**src/rtl/bcd_counter_7seg_n.sv**
```systemverilog
// bcd_counter_7seg_n: N-digit prescaled BCD up/down counter with load, terminal count and multiplexed 7-segment output
module bcd_counter_7seg_n #(
  parameter int DIGITS = 2,
  parameter int PRESCALE_BITS = 15,
  parameter int SCAN_BITS = 10
) (
  input  logic                  C,
  input  logic                  CLR,
  input  logic                  CE,
  input  logic                  UP_DN,
  input  logic                  LOAD,
  input  logic [4*DIGITS-1:0]   LOAD_VAL,
  output logic [4*DIGITS-1:0]   BCD_OUT,
  output logic                  TC,
  output logic [7:0]            SEG,
  output logic [DIGITS-1:0]     DIG_SEL
);
  localparam int IW = DIGITS > 1 ? $clog2(DIGITS) : 1;
  localparam logic [7:0] LUT [16] = '{8'h3F, 8'h06, 8'h5B, 8'h4F, 8'h66, 8'h6D, 8'h7D, 8'h07,
                                      8'h7F, 8'h6F, 8'h00, 8'h00, 8'h00, 8'h00, 8'h00, 8'h00};
  logic [PRESCALE_BITS-1:0] presc;
  logic [SCAN_BITS-1:0] sdiv;
  logic [IW-1:0] idx, nidx;
  logic [4*DIGITS-1:0] stepped, loadv;
  logic [3:0] d, ld;
  logic c, tick;
  // carry/borrow ripples through every digit so the whole count steps on one edge
  always_comb begin
    c = 1'b1;
    d = '0;
    ld = '0;
    stepped = BCD_OUT;
    loadv = '0;
    for (int i = 0; i < DIGITS; i++) begin
      d = BCD_OUT[4*i +: 4];
      stepped[4*i +: 4] = !c ? d : UP_DN ? (d == 4'd9 ? 4'd0 : d + 4'd1) : (d == 4'd0 ? 4'd9 : d - 4'd1);
      c = c & (UP_DN ? d == 4'd9 : d == 4'd0);
      ld = LOAD_VAL[4*i +: 4];
      loadv[4*i +: 4] = ld > 4'd9 ? 4'd0 : ld;
    end
  end
  assign tick = CE & ~LOAD & (&presc);
  assign nidx = idx == IW'(DIGITS - 1) ? '0 : idx + 1'b1;
  always_ff @(posedge C or posedge CLR) begin
    if (CLR) begin
      presc <= '0;
      BCD_OUT <= '0;
      TC <= 1'b0;
      sdiv <= '0;
      idx <= '0;
      DIG_SEL <= DIGITS'(1);
      SEG <= 8'h3F;
    end else begin
      TC <= tick & c;
      sdiv <= sdiv + 1'b1;
      if (LOAD) begin
        BCD_OUT <= loadv;
        presc <= '0;
      end else if (CE) begin
        presc <= presc + 1'b1;
        if (tick) BCD_OUT <= stepped;
      end
      if (&sdiv) begin
        idx <= nidx;
        DIG_SEL <= DIGITS'(1) << nidx;
        SEG <= LUT[BCD_OUT[{nidx, 2'b00} +: 4]];
      end
    end
  end
endmodule
```
**config.mk**
```make
export PLATFORM = asap7
export DESIGN_NAME = bcd_counter_7seg_n
export DESIGN_NICKNAME = d
export VERILOG_FILES = /design/src/rtl/bcd_counter_7seg_n.sv
export SDC_FILE = /design/constraint.sdc
export NUM_CORES = 1
export LEC_CHECK = 0
export BUFFER_PORTS_ARGS = -buffer_cell BUFx2_ASAP7_75t_R
export CELL_PAD_IN_SITES_DETAIL_PLACEMENT = 0
export CELL_PAD_IN_SITES_GLOBAL_PLACEMENT = 1
export CORE_ASPECT_RATIO = 1.25
export CORE_UTILIZATION = 30
export CORNER = TC
export CTS_CLUSTER_SIZE = 25
export DETAILED_ROUTE_END_ITERATION = 6
export PLACE_DENSITY_LB_ADDON = 0.2
export SKIP_CTS_REPAIR_TIMING = 1
export SYNTH_ARGS = -nofsm -noshare
export SYNTH_HDL_FRONTEND = slang
export SYNTH_SLANG_ARGS = --single-unit
```
**constraint.sdc**
```tcl
# times in ps, capacitances in fF
create_clock -name C -period 260 [get_ports C]
set_input_delay 13 -clock C [delete_from_list [all_inputs] [get_ports C]]
set_output_delay 13 -clock C [all_outputs]
set_load 2 [all_outputs]
```
**asap7_excerpts/config.mk**
```make
# From asap7/config.mk (excerpt)
# A value set with ?= is a default, which the design's own settings replace.
export DONT_USE_CELLS          = *x1p*_ASAP7* *xp*_ASAP7*
export DONT_USE_CELLS          += SDF* ICG*
export IO_PLACER_H             ?= M4
export IO_PLACER_V             ?= M5
export MIN_ROUTING_LAYER       ?= M2
export MIN_CLK_ROUTING_LAYER   ?= M4
export MAX_ROUTING_LAYER       ?= M7
```
**asap7_excerpts/tech.lef**
```lef
# From asap7/lef/asap7_tech_1x_201209.lef (excerpt)
LAYER M1
  TYPE ROUTING ;
  DIRECTION VERTICAL ;
  PITCH 0.036 ;
  WIDTH 0.018 ;
END M1
LAYER M2
  TYPE ROUTING ;
  DIRECTION HORIZONTAL ;
  WIDTH 0.018 ;
  PITCH 0.045 0.036 ;
END M2
LAYER M3
  TYPE ROUTING ;
  DIRECTION VERTICAL ;
  PITCH 0.036 ;
  WIDTH 0.018 ;
END M3
LAYER M4
  TYPE ROUTING ;
  DIRECTION HORIZONTAL ;
  PITCH 0.048 ;
  WIDTH 0.024 ;
END M4
LAYER M5
  TYPE ROUTING ;
  DIRECTION VERTICAL ;
  PITCH 0.048 ;
  WIDTH 0.024 ;
END M5
LAYER M6
  TYPE ROUTING ;
  DIRECTION HORIZONTAL ;
  PITCH 0.064 ;
  WIDTH 0.032 ;
END M6
LAYER M7
  TYPE ROUTING ;
  DIRECTION VERTICAL ;
  PITCH 0.064 ;
  WIDTH 0.032 ;
  TYPE ROUTING ;
  DIRECTION VERTICAL ;
END M7
# From asap7/lef/asap7sc7p5t_28_R_1x_220121a.lef (excerpt)
SITE asap7sc7p5t
  CLASS CORE ;
  SIZE 0.054 BY 0.270 ;
END asap7sc7p5t
```
**asap7_excerpts/setRC.tcl**
```tcl
# From asap7/setRC.tcl (excerpt)
# kohm/um and fF/um, for estimates until the routed wires are extracted.
set_layer_rc -layer M2 -resistance 4.62311E-02 -capacitance 1.84542E-01
set_layer_rc -layer M3 -resistance 3.63251E-02 -capacitance 1.53955E-01
set_layer_rc -layer M4 -resistance 2.03083E-02 -capacitance 1.89434E-01
set_layer_rc -layer M5 -resistance 1.93005E-02 -capacitance 1.71593E-01
set_layer_rc -layer M6 -resistance 1.18619E-02 -capacitance 1.76146E-01
set_layer_rc -layer M7 -resistance 1.25311E-02 -capacitance 1.47030E-01
set_wire_rc -signal -resistance 3.23151E-02 -capacitance 1.73323E-01
set_wire_rc -clock -resistance 5.13971E-02 -capacitance 1.44549E-01
```
**asap7_excerpts/cells.lib**
```liberty
/* Excerpt of the cell library that the flow read, with its values unchanged. It holds, for a
   selection of cell families, the type with the most instances after synthesis of the first run.
   Some cells of the worst setup path after layout of the first run are included. Delay tables are
   given for some arcs of that path, cut to the rows and columns near its slews and loads. Where
   several tables fit an arc's edges, the slowest sets its delay; tables that set no delay on this
   path are left out. The other tables are samples, cut to their first index points. Units and
   nominal conditions, the same in each file, are given once. Other cells, attributes and tables are
   omitted. */
/* asap7/lib/NLDM/asap7sc7p5t_AO_RVT_TT_nldm_211120.lib.gz */
library (asap7sc7p5t_AO_RVT_TT_nldm_211120) {
  delay_model : table_lookup;
  capacitive_load_unit (1,ff);
  leakage_power_unit : "1pW";
  time_unit : "1ps";
  voltage_unit : "1V";
  nom_temperature : 25;
  nom_voltage : 0.7;
  operating_conditions (PVT_0P7V_25C) {
    process : 1;
    temperature : 25;
    voltage : 0.7;
  }
  cell (AO21x1_ASAP7_75t_R) {
    area : 0.08748;
    leakage_power () {
      value : 121.333;
    }
    pin (Y) {
      direction : output;
      function : "(A1 * A2) + (B)";
      max_capacitance : 46.08;
    }
    pin (A1) {
      direction : input;
      capacitance : 0.556025;
    }
    pin (A2) {
      direction : input;
      capacitance : 0.57002;
    }
    pin (B) {
      direction : input;
      capacitance : 0.570737;
    }
  }
}
/* asap7/lib/NLDM/asap7sc7p5t_INVBUF_RVT_TT_nldm_220122.lib.gz */
library (asap7sc7p5t_INVBUF_RVT_TT_nldm_211120) {
  lu_table_template (delay_template_7x7_x1) {
    variable_1 : input_net_transition;
    variable_2 : total_output_net_capacitance;
  }
  cell (BUFx6f_ASAP7_75t_R) {
    area : 0.1458;
    pin (Y) {
      direction : output;
      function : "A";
      max_capacitance : 184.32;
      timing () {
        related_pin : "A";
        timing_sense : positive_unate;
        timing_type : combinational;
        cell_fall (delay_template_7x7_x1) {
          index_1 ("10, 20, 40, 80");
          index_2 ("2.88, 5.76, 11.52");
          values ( \
            "17.6858, 19.9362, 23.7036", \
            "21.2604, 23.4789, 27.2467", \
            "27.2737, 29.6023, 33.501", \
            "35.5785, 38.1133, 42.1747" \
          );
        }
      }
    }
    pin (A) {
      direction : input;
      capacitance : 1.20287;
    }
  }
  cell (INVx1_ASAP7_75t_R) {
    area : 0.04374;
    leakage_power () {
      value : 51.1588;
    }
    pin (Y) {
      direction : output;
      function : "!A";
      max_capacitance : 46.08;
    }
    pin (A) {
      direction : input;
      capacitance : 0.619928;
    }
  }
}
/* asap7/lib/NLDM/asap7sc7p5t_OA_RVT_TT_nldm_211120.lib.gz */
library (asap7sc7p5t_OA_RVT_TT_nldm_211120) {
  lu_table_template (delay_template_7x7_x1) {
    variable_1 : input_net_transition;
    variable_2 : total_output_net_capacitance;
  }
  cell (OA211x2_ASAP7_75t_R) {
    area : 0.11664;
    pin (Y) {
      direction : output;
      function : "(A1 * B * C) + (A2 * B * C)";
      max_capacitance : 92.16;
      timing () {
        related_pin : "B";
        timing_sense : positive_unate;
        timing_type : combinational;
        when : "(A1 * A2 * C)";
        cell_fall (delay_template_7x7_x1) {
          index_1 ("10, 20, 40");
          index_2 ("1.44, 2.88, 5.76");
          values ( \
            "36.8354, 40.8781, 47.2683", \
            "40.1358, 44.159, 50.5925", \
            "47.7278, 51.6978, 58.1822" \
          );
        }
      }
    }
    pin (A1) {
      direction : input;
      capacitance : 0.488092;
    }
    pin (A2) {
      direction : input;
      capacitance : 0.516908;
    }
    pin (B) {
      direction : input;
      capacitance : 0.393812;
    }
    pin (C) {
      direction : input;
      capacitance : 0.404454;
    }
  }
}
/* asap7/lib/NLDM/asap7sc7p5t_SEQ_RVT_TT_nldm_220123.lib */
library (asap7sc7p5t_SEQ_RVT_TT_nldm_220123) {
  lu_table_template (delay_template_7x7) {
    variable_1 : input_net_transition;
    variable_2 : total_output_net_capacitance;
  }
  power_lut_template (passive_power_template_7x1) {
    variable_1 : input_transition_time;
  }
  cell (DFFASRHQNx1_ASAP7_75t_R) {
    area : 0.37908;
    leakage_power () {
      value : 288.555;
    }
    pin (QN) {
      direction : output;
      function : "IQN";
      max_capacitance : 46.08;
      timing () {
        related_pin : "CLK";
        timing_sense : non_unate;
        timing_type : rising_edge;
        cell_fall (delay_template_7x7) {
          index_1 ("10, 20, 40, 80");
          index_2 ("0.72, 1.44");
          values ( \
            "54.0278, 59.8579", \
            "57.3852, 63.2169", \
            "63.0432, 68.8819", \
            "71.2421, 77.1001" \
          );
        }
      }
    }
    pin (CLK) {
      direction : input;
      capacitance : 0.462899;
      internal_power () {
        when : "(!D * !RESETN * !SETN * !QN)";
        rise_power (passive_power_template_7x1) {
          index_1 ("5, 10, 20");
          values ( \
            "0.267014, 0.264108, 0.259228" \
          );
        }
      }
    }
    pin (D) {
      direction : input;
      capacitance : 0.561679;
    }
    pin (RESETN) {
      direction : input;
      capacitance : 0.73979;
    }
    pin (SETN) {
      direction : input;
      capacitance : 1.07945;
    }
    ff (IQN,IQNN) {
      clear : "!SETN";
      clocked_on : "CLK";
      next_state : "!D";
      preset : "!RESETN";
    }
  }
}
/* asap7/lib/NLDM/asap7sc7p5t_SIMPLE_RVT_TT_nldm_211120.lib.gz */
library (asap7sc7p5t_SIMPLE_RVT_TT_nldm_211120) {
  lu_table_template (delay_template_7x7_x1) {
    variable_1 : input_net_transition;
    variable_2 : total_output_net_capacitance;
  }
  cell (AND3x1_ASAP7_75t_R) {
    area : 0.08748;
    leakage_power () {
      value : 100.76;
    }
    pin (Y) {
      direction : output;
      function : "(A * B * C)";
      max_capacitance : 46.08;
    }
    pin (A) {
      direction : input;
      capacitance : 0.589755;
    }
    pin (B) {
      direction : input;
      capacitance : 0.553015;
    }
    pin (C) {
      direction : input;
      capacitance : 0.55229;
    }
  }
  cell (OR3x1_ASAP7_75t_R) {
    area : 0.08748;
    leakage_power () {
      value : 98.7865;
    }
    pin (Y) {
      direction : output;
      function : "(A) + (B) + (C)";
      max_capacitance : 46.08;
    }
    pin (A) {
      direction : input;
      capacitance : 0.591509;
    }
    pin (B) {
      direction : input;
      capacitance : 0.553062;
    }
    pin (C) {
      direction : input;
      capacitance : 0.553348;
    }
  }
  cell (OR5x1_ASAP7_75t_R) {
    area : 0.11664;
    pin (Y) {
      direction : output;
      function : "(A) + (B) + (C) + (D) + (E)";
      max_capacitance : 46.08;
      timing () {
        related_pin : "E";
        timing_sense : positive_unate;
        timing_type : combinational;
        cell_fall (delay_template_7x7_x1) {
          index_1 ("10, 20");
          index_2 ("0.72, 1.44");
          values ( \
            "46.5301, 51.051", \
            "48.4148, 52.9409" \
          );
        }
      }
    }
    pin (A) {
      direction : input;
      capacitance : 0.516661;
    }
    pin (B) {
      direction : input;
      capacitance : 0.469667;
    }
    pin (C) {
      direction : input;
      capacitance : 0.468006;
    }
    pin (D) {
      direction : input;
      capacitance : 0.468636;
    }
    pin (E) {
      direction : input;
      capacitance : 0.505944;
    }
  }
}
```
Use of the excerpt's cells after synthesis of the first run
{ "synth_cell_usage": {"columns": ["lib_cell", "n", "area_um2"], "rows": [
  ["DFFASRHQNx1", 43, 16.300],
  ["INVx1", 24, 1.050],
  ["AND3x1", 21, 1.837],
  ["OR3x1", 16, 1.400],
  ["AO21x1", 14, 1.225],
  ["OA211x2", 9, 1.050],
  ["OR5x1", 5, 0.583],
  ["BUFx6f", 1, 0.146],
  ["other types (26)", 138, 15.017],
  ["all cells", 271, 38.608]
]} }

Slew, load and delay along the final worst setup path of the first run
Loads are pin plus wire capacitance. Wire resistance can move a delay away from a plain table lookup.
{ "layout_launch": {"path_kind": "flip-flop to flip-flop", "launch_clock_arrival_ps": 56.2} }
{ "layout_path_arcs": {"columns": ["lib_cell", "pins", "edges", "wire_delay_in_ps", "input_transition_ps", "load_fF", "arc_delay_ps", "out_arrival_ps"], "rows": [
  ["DFFASRHQNx1", "CLK->QN", "rise->fall", 0.0, 22.7, 1.23, 62.3, 118.5],
  ["OR2x2", "B->Y", "fall->fall", 0.1, 25.6, 1.26, 28.5, 147.1],
  ["OR5x1", "E->Y", "fall->fall", 0.1, 10.7, 1.25, 50.0, 197.1],
  ["BUFx6f", "A->Y", "fall->fall", 0.1, 20.1, 5.87, 23.3, 220.5],
  ["OR3x2", "C->Y", "fall->fall", 0.8, 12.1, 6.28, 48.0, 269.3],
  ["OR4x1", "C->Y", "fall->fall", 1.0, 33.0, 0.44, 40.0, 310.3],
  ["OA211x2", "B->Y", "fall->fall", 0.0, 12.2, 0.73, 35.6, 345.9]
]} }
{ "layout_capture": {"t_arrival_ps": 346.0, "t_required_ps": 310.9, "path_slack_ps": -35.1} }

==> impl_metrics.prom, run 1 <==
# TYPE chip_impl_metric gauge
chip_impl_metric{name="power.density_cell_area",unit="nW/um^2"} 6225
chip_impl_metric{name="cp.buffers_inverters",unit=""} 1
chip_impl_metric{name="slew_headroom",unit=""} 0.7128
chip_impl_metric{name="synth_unique_cells",unit=""} 34
chip_impl_info{name="rsz_0062_raised_after_global_routing",value="true"} 1
chip_impl_metric{name="cts_sinks",unit=""} 43
chip_impl_metric{name="fraction_of_the_core_area_covered_by_cells_at_the_end_of_the_flow",unit=""} 0.3957
chip_impl_metric{name="synth.ff_latch_count",unit=""} 43
chip_impl_metric{name="gp_congestion",unit=""} 0.5386
chip_impl_info{name="critical_path.slowest_cell",value="DFFASRHQNx1_ASAP7_75t_R"} 1
chip_impl_metric{name="grt_overflow_total",unit=""} 0
chip_impl_metric{name="floorplan.initialDensity",unit=""} 0.3078
chip_impl_metric{name="area_growth",unit="%"} 28.55
chip_impl_metric{name="routed_wl",unit="um"} 746
chip_impl_metric{name="aggregate_negative_setup_slack",unit="ps"} -402.7
chip_impl_metric{name="report.final.slew_viol_count",unit=""} 0
chip_impl_metric{name="vias_in_the_first_global_route",unit=""} 2717
chip_impl_metric{name="worst_ir_drop_vdd",unit="mV"} 2.093
chip_impl_metric{name="worst_path_largest_cell_delay",unit="ps"} 62
chip_impl_metric{name="timing.final.setup_violations",unit=""} 24
chip_impl_metric{name="avgViaCountPerCell",unit=""} 5.857
chip_impl_metric{name="syn_inst",unit=""} 271
chip_impl_metric{name="core.rowCount",unit=""} 46
chip_impl_metric{name="ant_nets",unit=""} 0
chip_impl_metric{name="maxClockFrequency",unit="GHz"} 3.389
chip_impl_metric{name="clk_latency",unit="ps"} 56
chip_impl_info{name="setup.worst_path.class",value="flip-flop to flip-flop"} 1
chip_impl_metric{name="clock-skew-final",unit="ps"} 3.261
chip_impl_metric{name="max_cap_viol_count",unit=""} 0
chip_impl_metric{name="power_switching",unit="W"} 0.0001094
chip_impl_metric{name="timing.critical_path.arrival",unit="ps"} 346
chip_impl_metric{name="vias",unit=""} 2817
chip_impl_info{name="violations",value="negative setup slack"} 1
chip_impl_metric{name="critical_path_required",unit="ps"} 311
chip_impl_info{name="timing.critical_path.cells",value="OR2x2 -> OR5x1 -> BUFx6f -> OR3x2 -> OR4x1 -> OA211x2"} 1
chip_impl_metric{name="synthesis.area_per_instance",unit="um^2"} 0.1425
chip_impl_info{name="worstHoldPathType",value="input pin to flip-flop"} 1
chip_impl_metric{name="finalNonFillerCells",unit=""} 481
chip_impl_metric{name="antenna-diode-count",unit=""} 0
chip_impl_metric{name="overall_routing_resource_usage",unit=""} 0.05366
chip_impl_info{name="post-synth-top-area-cell",value="DFFASRHQNx1_ASAP7_75t_R"} 1
chip_impl_metric{name="ios",unit=""} 32
chip_impl_metric{name="period_minus_slack",unit="ps"} 295.1
chip_impl_metric{name="p_int",unit="W"} 0.0001995
chip_impl_metric{name="htreeDepth",unit=""} 2
chip_impl_metric{name="switching_share",unit=""} 0.3541
chip_impl_metric{name="report.final.hold_viol_count",unit=""} 0
chip_impl_metric{name="detailroute.wirelength.m4",unit="um"} 40
chip_impl_metric{name="power.static_leakage",unit="nW"} 40.57
chip_impl_metric{name="placedCellCount",unit=""} 462
chip_impl_metric{name="maximum_fanout_count_along_the_critical_path",unit=""} 9
chip_impl_metric{name="grt_first_pass_wirelength",unit="mm"} 1.236
chip_impl_metric{name="combPwrFrac",unit=""} 0.284
chip_impl_metric{name="synth.yosys.seq_area_share",unit=""} 0.4222
chip_impl_info{name="worstSetupStartpointType",value="flip-flop"} 1
chip_impl_metric{name="power_frac_clock",unit=""} 0.312
chip_impl_info{name="status",value="finished, violations left"} 1
chip_impl_metric{name="timing_worst_slew_pin_value",unit="ps"} 91.89
chip_impl_info{name="cpLargestDelayFamily",value="simple AND/OR/NAND/NOR gates"} 1
chip_impl_metric{name="die_area",unit="um^2"} 178.3
chip_impl_metric{name="final_net_count",unit=""} 403
chip_impl_metric{name="grt_max_degree",unit=""} 27
chip_impl_metric{name="place.detailed.hpwl",unit="um"} 588.1
chip_impl_info{name="crit_path_end_kind",value="flip-flop"} 1
chip_impl_metric{name="route.detailed.drc",unit=""} 0
chip_impl_metric{name="port_buffers",unit=""} 30
chip_impl_metric{name="cts-buffers-inserted",unit=""} 5
chip_impl_info{name="layout_common_cells",value="DFFASRHQNx1_ASAP7_75t_R (43), TIEHIx1_ASAP7_75t_R (43), BUFx3_ASAP7_75t_R (42)"} 1
chip_impl_info{name="synth.area.top_cells",value="DFFASRHQNx1_ASAP7_75t_R (42%), AND3x1_ASAP7_75t_R (4.8%), XOR2x2_ASAP7_75t_R (4.6%)"} 1
chip_impl_metric{name="die-height",unit="um"} 14.68
chip_impl_metric{name="wl_m3",unit="um"} 400
chip_impl_metric{name="detailedRoute.firstPassIterationCount",unit=""} 4
chip_impl_metric{name="drt-wirelength-per-cell",unit="um"} 1.551
chip_impl_metric{name="yosysWarningCount",unit=""} 1
chip_impl_metric{name="pwr-share-seq",unit=""} 0.404
chip_impl_metric{name="core_area",unit="um^2"} 125.4
chip_impl_metric{name="fillerInstances",unit=""} 680
chip_impl_metric{name="cts-root-to-sink-buffers",unit=""} 2
chip_impl_metric{name="fin_total_pwr",unit="W"} 0.0003089
chip_impl_metric{name="synthesis.area",unit="um^2"} 38.61
chip_impl_info{name="cts_tree",value="done"} 1
chip_impl_metric{name="drtIter0Drc",unit=""} 36
chip_impl_metric{name="m2Wirelength",unit="um"} 284
chip_impl_metric{name="clkTransAtPathRegs",unit="ps"} 23
chip_impl_metric{name="layout_setup_ws",unit="ps"} -35.10
chip_impl_info{name="clock_tree.root_cell",value="BUFx4_ASAP7_75t_R"} 1
chip_impl_metric{name="post_route_cells_drive_above_1_share",unit=""} 0.4216
chip_impl_metric{name="synthDominantCellAreaShare",unit=""} 0.4222
chip_impl_metric{name="floorplan.die.width",unit="um"} 12.15
chip_impl_metric{name="fin_worst_hold_slack",unit="ps"} 0.8910
chip_impl_metric{name="post-route-period-util",unit=""} 1.135
==> sequential cells by signal, summed over array words and instances, names as in the netlist <==
name	count
presc	15
DIG_SEL	1
sdiv	10
idx	1
TC	1
SEG	7
BCD_OUT	8
==> per-stage QoR <==
step           setup slack [ps]  area (um^2)
2_1_floorplan            -31.65        40.44
3_3_place_gp             -28.16        47.94
3_5_place_dp             -30.70        47.94
4_1_cts                  -35.21        48.52
5_1_grt                  -44.17        49.63
6_report                 -35.10        49.63
==> power by group through the flow <==
stage	clock, W	sequential, W	combinational (W)
floorplan	0	0.000128	0.0000675
finish	0.0000963	0.000125	0.0000878
global placement	0	0.000129	0.0000857
CTS	0.0000999	0.000125	0.0000860
detailed placement	0	0.000129	0.0000858
global route	0.000106	0.000125	0.0000931
==> worst min-delay path: stages <==
cell and delay [ps]:
BUFx2_ASAP7_75t_R 16, NOR2x1_ASAP7_75t_R 10, AND3x1_ASAP7_75t_R 18, AOI21x1_ASAP7_75t_R 9, OAI21x1_ASAP7_75t_R 7
==> cells by family after synthesis <==
| logic type | Yosys count | share of synthesized area |
|---|---|---|
| AOI/OAI and AO/OA | 64 | 0.1937 |
| xor gates and xnor gates | 16 | 0.06647 |
| buffers and inverters | 39 | 0.05778 |
| DFF | 43 | 0.4222 |
| other | 2 | 0.002266 |
| and+or+nand+nor | 107 | 0.2576 |
==> per-layer routing <==
layer / global-route usage / vias up / share of wire
M1: - / 1139 / -
M2: 0.1056 / 1584 / 0.38
M3: 0.1173 / 73 / 0.54
M4: 0.01894 / 21 / 0.054
M5: 0.01810 / 0 / 0.029
M6: 0 / 0 / 0
M7: 0 / - / 0
==> layout make-up <==
type                            instances  area [um^2]  share of cell area
Multi-Input combinational cell        187        20.05              0.4039
Sequential cell                        43        16.30              0.3284
Timing Repair Buffer                   85        7.028              0.1416
Tap cell                               92        2.683             0.05405
Tie cell                               44        1.925             0.03878
Inverter                               24        1.064             0.02145
Clock buffer                            6       0.5832             0.01175
==> final timing paths <==
kind	slack, ps	cells after the start	to	from
setup / recovery	-35	6	BCD_OUT[4]	presc[2]
hold / removal	0.9	5	BCD_OUT[3]	LOAD_VAL[1]
setup reg to reg	-35	6	BCD_OUT[4]	presc[2]
hold reg to reg	57	1	SEG[0]	SEG[0]
max in group asynchronous	165	5	presc[10]	CLR
min in group asynchronous	3	4	sdiv[7]	CLR
==> cell usage after synthesis <==
| master | count |
|---|---|
| OR3x2_ASAP7_75t_R | 1 |
| AOI22x1_ASAP7_75t_R | 2 |
| AND2x2_ASAP7_75t_R | 17 |
| OR4x1_ASAP7_75t_R | 10 |
| OAI21x1_ASAP7_75t_R | 11 |
| AOI21x1_ASAP7_75t_R | 8 |
| OR5x1_ASAP7_75t_R | 5 |
| NAND2x1_ASAP7_75t_R | 13 |
| BUFx6f_ASAP7_75t_R | 1 |
| OR5x2_ASAP7_75t_R | 2 |
| AO22x2_ASAP7_75t_R | 1 |
| INVx1_ASAP7_75t_R | 24 |
| TIELOx1_ASAP7_75t_R | 1 |
| AO211x2_ASAP7_75t_R | 2 |
| OA31x2_ASAP7_75t_R | 1 |
| OR3x1_ASAP7_75t_R | 16 |
| NOR2x1_ASAP7_75t_R | 7 |
| XOR2x2_ASAP7_75t_R | 11 |
| AO21x2_ASAP7_75t_R | 2 |
| AO32x1_ASAP7_75t_R | 1 |
| AO21x1_ASAP7_75t_R | 14 |
| XNOR2x2_ASAP7_75t_R | 5 |
| OR2x6_ASAP7_75t_R | 1 |
| BUFx2_ASAP7_75t_R | 13 |
| OA21x2_ASAP7_75t_R | 8 |
| TIEHIx1_ASAP7_75t_R | 1 |
| OR2x2_ASAP7_75t_R | 10 |
| BUFx3_ASAP7_75t_R | 1 |
| OA211x2_ASAP7_75t_R | 9 |
| AND3x1_ASAP7_75t_R | 21 |
| NOR2x2_ASAP7_75t_R | 1 |
| AO221x1_ASAP7_75t_R | 5 |
| DFFASRHQNx1_ASAP7_75t_R | 43 |
| AND4x1_ASAP7_75t_R | 3 |
(Power assumes the default switching activity.)
==> run 2: changes to the inputs <==
- MAX_ROUTING_LAYER: not set -> M5
==> run 2 against run 1 <==
Against the previous run:
- sequential share of layout area is essentially flat
- the flow still finishes with violations (negative setup slack)
- critical endpoint unchanged
- count of clock-buffer cells in the layout is the same
- maximum frequency is essentially flat
- highest routed layer unchanged
- critical path depth is the same
==> impl_metrics.prom, run 2 (synthesis gave the netlist of run 1 again) <==
# TYPE chip_impl_metric gauge
chip_impl_metric{name="area_growth",unit="%"} 28.74
chip_impl_metric{name="core.rowCount",unit=""} 46
chip_impl_metric{name="slew_headroom",unit=""} 0.7108
chip_impl_info{name="layout_common_cells",value="DFFASRHQNx1_ASAP7_75t_R (43), TIEHIx1_ASAP7_75t_R (43), BUFx2_ASAP7_75t_R (42), BUFx3_ASAP7_75t_R (42), INVx1_ASAP7_75t_R (23)"} 1
chip_impl_metric{name="drtIter0Drc",unit=""} 51
chip_impl_metric{name="place.detailed.hpwl",unit="um"} 588
chip_impl_metric{name="timing.critical_path.arrival",unit="ps"} 346
chip_impl_metric{name="worst_path_largest_cell_delay",unit="ps"} 63
chip_impl_metric{name="grt_first_pass_wirelength",unit="mm"} 1.248
chip_impl_metric{name="antenna-diode-count",unit=""} 0
chip_impl_metric{name="port_buffers",unit=""} 30
chip_impl_info{name="setup.worst_path.class",value="flip-flop to flip-flop"} 1
chip_impl_metric{name="cp_num_cells",unit=""} 6
chip_impl_metric{name="clk_latency",unit="ps"} 56
chip_impl_info{name="violations",value="negative setup slack"} 1
chip_impl_metric{name="cts-root-to-sink-buffers",unit=""} 2
chip_impl_metric{name="detailedRoute.firstPassIterationCount",unit=""} 3
chip_impl_metric{name="detailroute.wirelength.m4",unit="um"} 35
chip_impl_metric{name="route.detailed.drc",unit=""} 0
chip_impl_metric{name="post_route_cells_drive_above_1_share",unit=""} 0.4231
chip_impl_metric{name="power.static_leakage",unit="nW"} 40.71
chip_impl_metric{name="floorplan.initialDensity",unit=""} 0.3078
chip_impl_metric{name="vias_in_the_first_global_route",unit=""} 2708
chip_impl_metric{name="vias",unit=""} 2838
chip_impl_info{name="cpLargestDelayFamily",value="simple AND/OR/NAND/NOR gates"} 1
chip_impl_metric{name="preCtsSetupSlack",unit="ps"} -29.72
chip_impl_info{name="worstSetupStartpointType",value="flip-flop"} 1
chip_impl_metric{name="floorplan.die.width",unit="um"} 12.15
chip_impl_info{name="cts_tree",value="done"} 1
chip_impl_metric{name="ios",unit=""} 32
chip_impl_metric{name="gp_congestion",unit=""} 0.5733
chip_impl_info{name="status",value="finished, violations left"} 1
chip_impl_metric{name="aggregate_negative_setup_slack",unit="ps"} -426.6
chip_impl_metric{name="final_net_count",unit=""} 404
chip_impl_metric{name="maxClockFrequency",unit="GHz"} 3.390
chip_impl_info{name="worstHoldPathType",value="input pin to flip-flop"} 1
chip_impl_metric{name="timing_worst_slew_pin_value",unit="ps"} 92.55
chip_impl_metric{name="max_cap_viol_count",unit=""} 0
chip_impl_metric{name="core_area",unit="um^2"} 125.4
chip_impl_metric{name="worst_ir_drop_vdd",unit="mV"} 2.136
chip_impl_metric{name="overall_routing_resource_usage",unit=""} 0.07044
chip_impl_metric{name="grt_max_degree",unit=""} 27
chip_impl_info{name="worst_setup_path_endpoint",value="BCD_OUT[4]"} 1
chip_impl_info{name="rsz_0062_raised_after_global_routing",value="true"} 1
chip_impl_metric{name="period_minus_slack",unit="ps"} 295.0
chip_impl_info{name="r2r_end",value="BCD_OUT[4]"} 1
chip_impl_info{name="critical_path.startpoint",value="presc[1]"} 1
chip_impl_metric{name="m2Wirelength",unit="um"} 291
chip_impl_metric{name="placedCellCount",unit=""} 462
chip_impl_info{name="largest-register",value="presc"} 1
chip_impl_metric{name="htreeDepth",unit=""} 2
chip_impl_metric{name="die_area",unit="um^2"} 178.3
chip_impl_metric{name="r2r_slack",unit="ps"} -35
chip_impl_metric{name="ant_nets",unit=""} 0
chip_impl_metric{name="maximum_fanout_count_along_the_critical_path",unit=""} 7
chip_impl_info{name="clock_tree.root_cell",value="BUFx4_ASAP7_75t_R"} 1
chip_impl_metric{name="post-route-period-util",unit=""} 1.134
chip_impl_info{name="critical_path.slowest_cell",value="DFFASRHQNx1_ASAP7_75t_R"} 1
chip_impl_metric{name="critical_path_required",unit="ps"} 311
chip_impl_metric{name="drt-wirelength-per-cell",unit="um"} 1.571
chip_impl_metric{name="cts_sinks",unit=""} 43
chip_impl_metric{name="die-height",unit="um"} 14.68
chip_impl_metric{name="cts-buffers-inserted",unit=""} 5
chip_impl_info{name="crit_path_end_kind",value="flip-flop"} 1
chip_impl_metric{name="clkTransAtPathRegs",unit="ps"} 23
chip_impl_info{name="rr_startpoint",value="presc[1]"} 1
chip_impl_metric{name="largest_register_ffs",unit=""} 15
chip_impl_info{name="layout_top_registers",value="presc: 15 flops, sdiv: 10 flops, BCD_OUT: 8 flops"} 1
chip_impl_metric{name="wl_m3",unit="um"} 405
chip_impl_info{name="timing.critical_path.cells",value="OR2x2 -> OR5x1 -> BUFx6f -> OR3x2 -> OR4x1 -> OA211x2"} 1
chip_impl_info{name="timing.hold.worst.start",value="LOAD_VAL[1]"} 1
chip_impl_metric{name="layout_setup_ws",unit="ps"} -34.95
chip_impl_metric{name="routed_wl",unit="um"} 757
chip_impl_metric{name="r2r.worst_path.cells",unit=""} 6
chip_impl_metric{name="report.final.hold_viol_count",unit=""} 0
chip_impl_metric{name="finalNonFillerCells",unit=""} 482
chip_impl_metric{name="report.final.slew_viol_count",unit=""} 0
chip_impl_metric{name="avgViaCountPerCell",unit=""} 5.888
chip_impl_metric{name="clock-skew-final",unit="ps"} 2.871
chip_impl_metric{name="power.density_cell_area",unit="nW/um^2"} 6243
chip_impl_metric{name="timing.final.setup_violations",unit=""} 25
chip_impl_metric{name="cp.buffers_inverters",unit=""} 1
chip_impl_metric{name="grt_overflow_total",unit=""} 0
## run 2: cell types whose count changed in the layout (fill, tap and decap cells not counted), sizes merged
cell	change
BUF	+1
## run 2: worst min path at each step
stage	end	slack (ps)	cells after the start
final	BCD_OUT[3]	0.5	5
after global routing	BCD_OUT[3]	1	5
after CTS	sdiv[7]	-30	2
after detailed placement	sdiv[7]	34	2
after global placement	sdiv[7]	34	2
after floorplan	BCD_OUT[5]	27	1
## run 2: layer usage
metal / vias up / share of wire / track usage
M1: 1141 / - / -
M2: 1598 / 0.38 / 0.1087
M3: 78 / 0.54 / 0.1192
M4: 21 / 0.046 / 0.01649
M5: 0 / 0.030 / 0.01740
M6: 0 / 0 / -
M7: - / 0 / -
## run 2: power by group
part | leakage, nW | total [W] | switching (W) | internal (W)
registers | 6.46 | 0.000125 | 0.00000281 | 0.000122
clock network | 0.665 | 0.0000975 | 0.0000586 | 0.0000389
logic | 33.6 | 0.0000879 | 0.0000493 | 0.0000386
## run 2: final cells by class
class,instances,area (um^2)
tie cells,44,1.925
multi-input cells,187,20.05
inverters,24,1.064
repair buffers,86,7.100
well taps,92,2.683
fillers,653,75.71
flip-flops and latches,43,16.30
clock buffers,6,0.5832
## run 2: per-stage QoR
step	instance area (um^2)	total power [W]	hold WS, ps	utilization
detailed placement	47.94	0.0002145	34.32	0.3822
global route	49.70	0.0003249	1.159	0.3963
finish	49.70	0.0003103	0.5460	0.3963
floorplan	40.44	0.0001955	26.64	-
CTS	48.52	0.0003111	-29.94	0.3869
global placement	47.94	0.0002144	34.08	0.3822
## run 2: worst reg2reg max path, stage by stage (launching register included)
cell and delay (ps):
DFFASRHQNx1_ASAP7_75t_R 63, OR2x2_ASAP7_75t_R 29, OR5x1_ASAP7_75t_R 53, BUFx6f_ASAP7_75t_R 23, OR3x2_ASAP7_75t_R 49, OR4x1_ASAP7_75t_R 38, OA211x2_ASAP7_75t_R 35
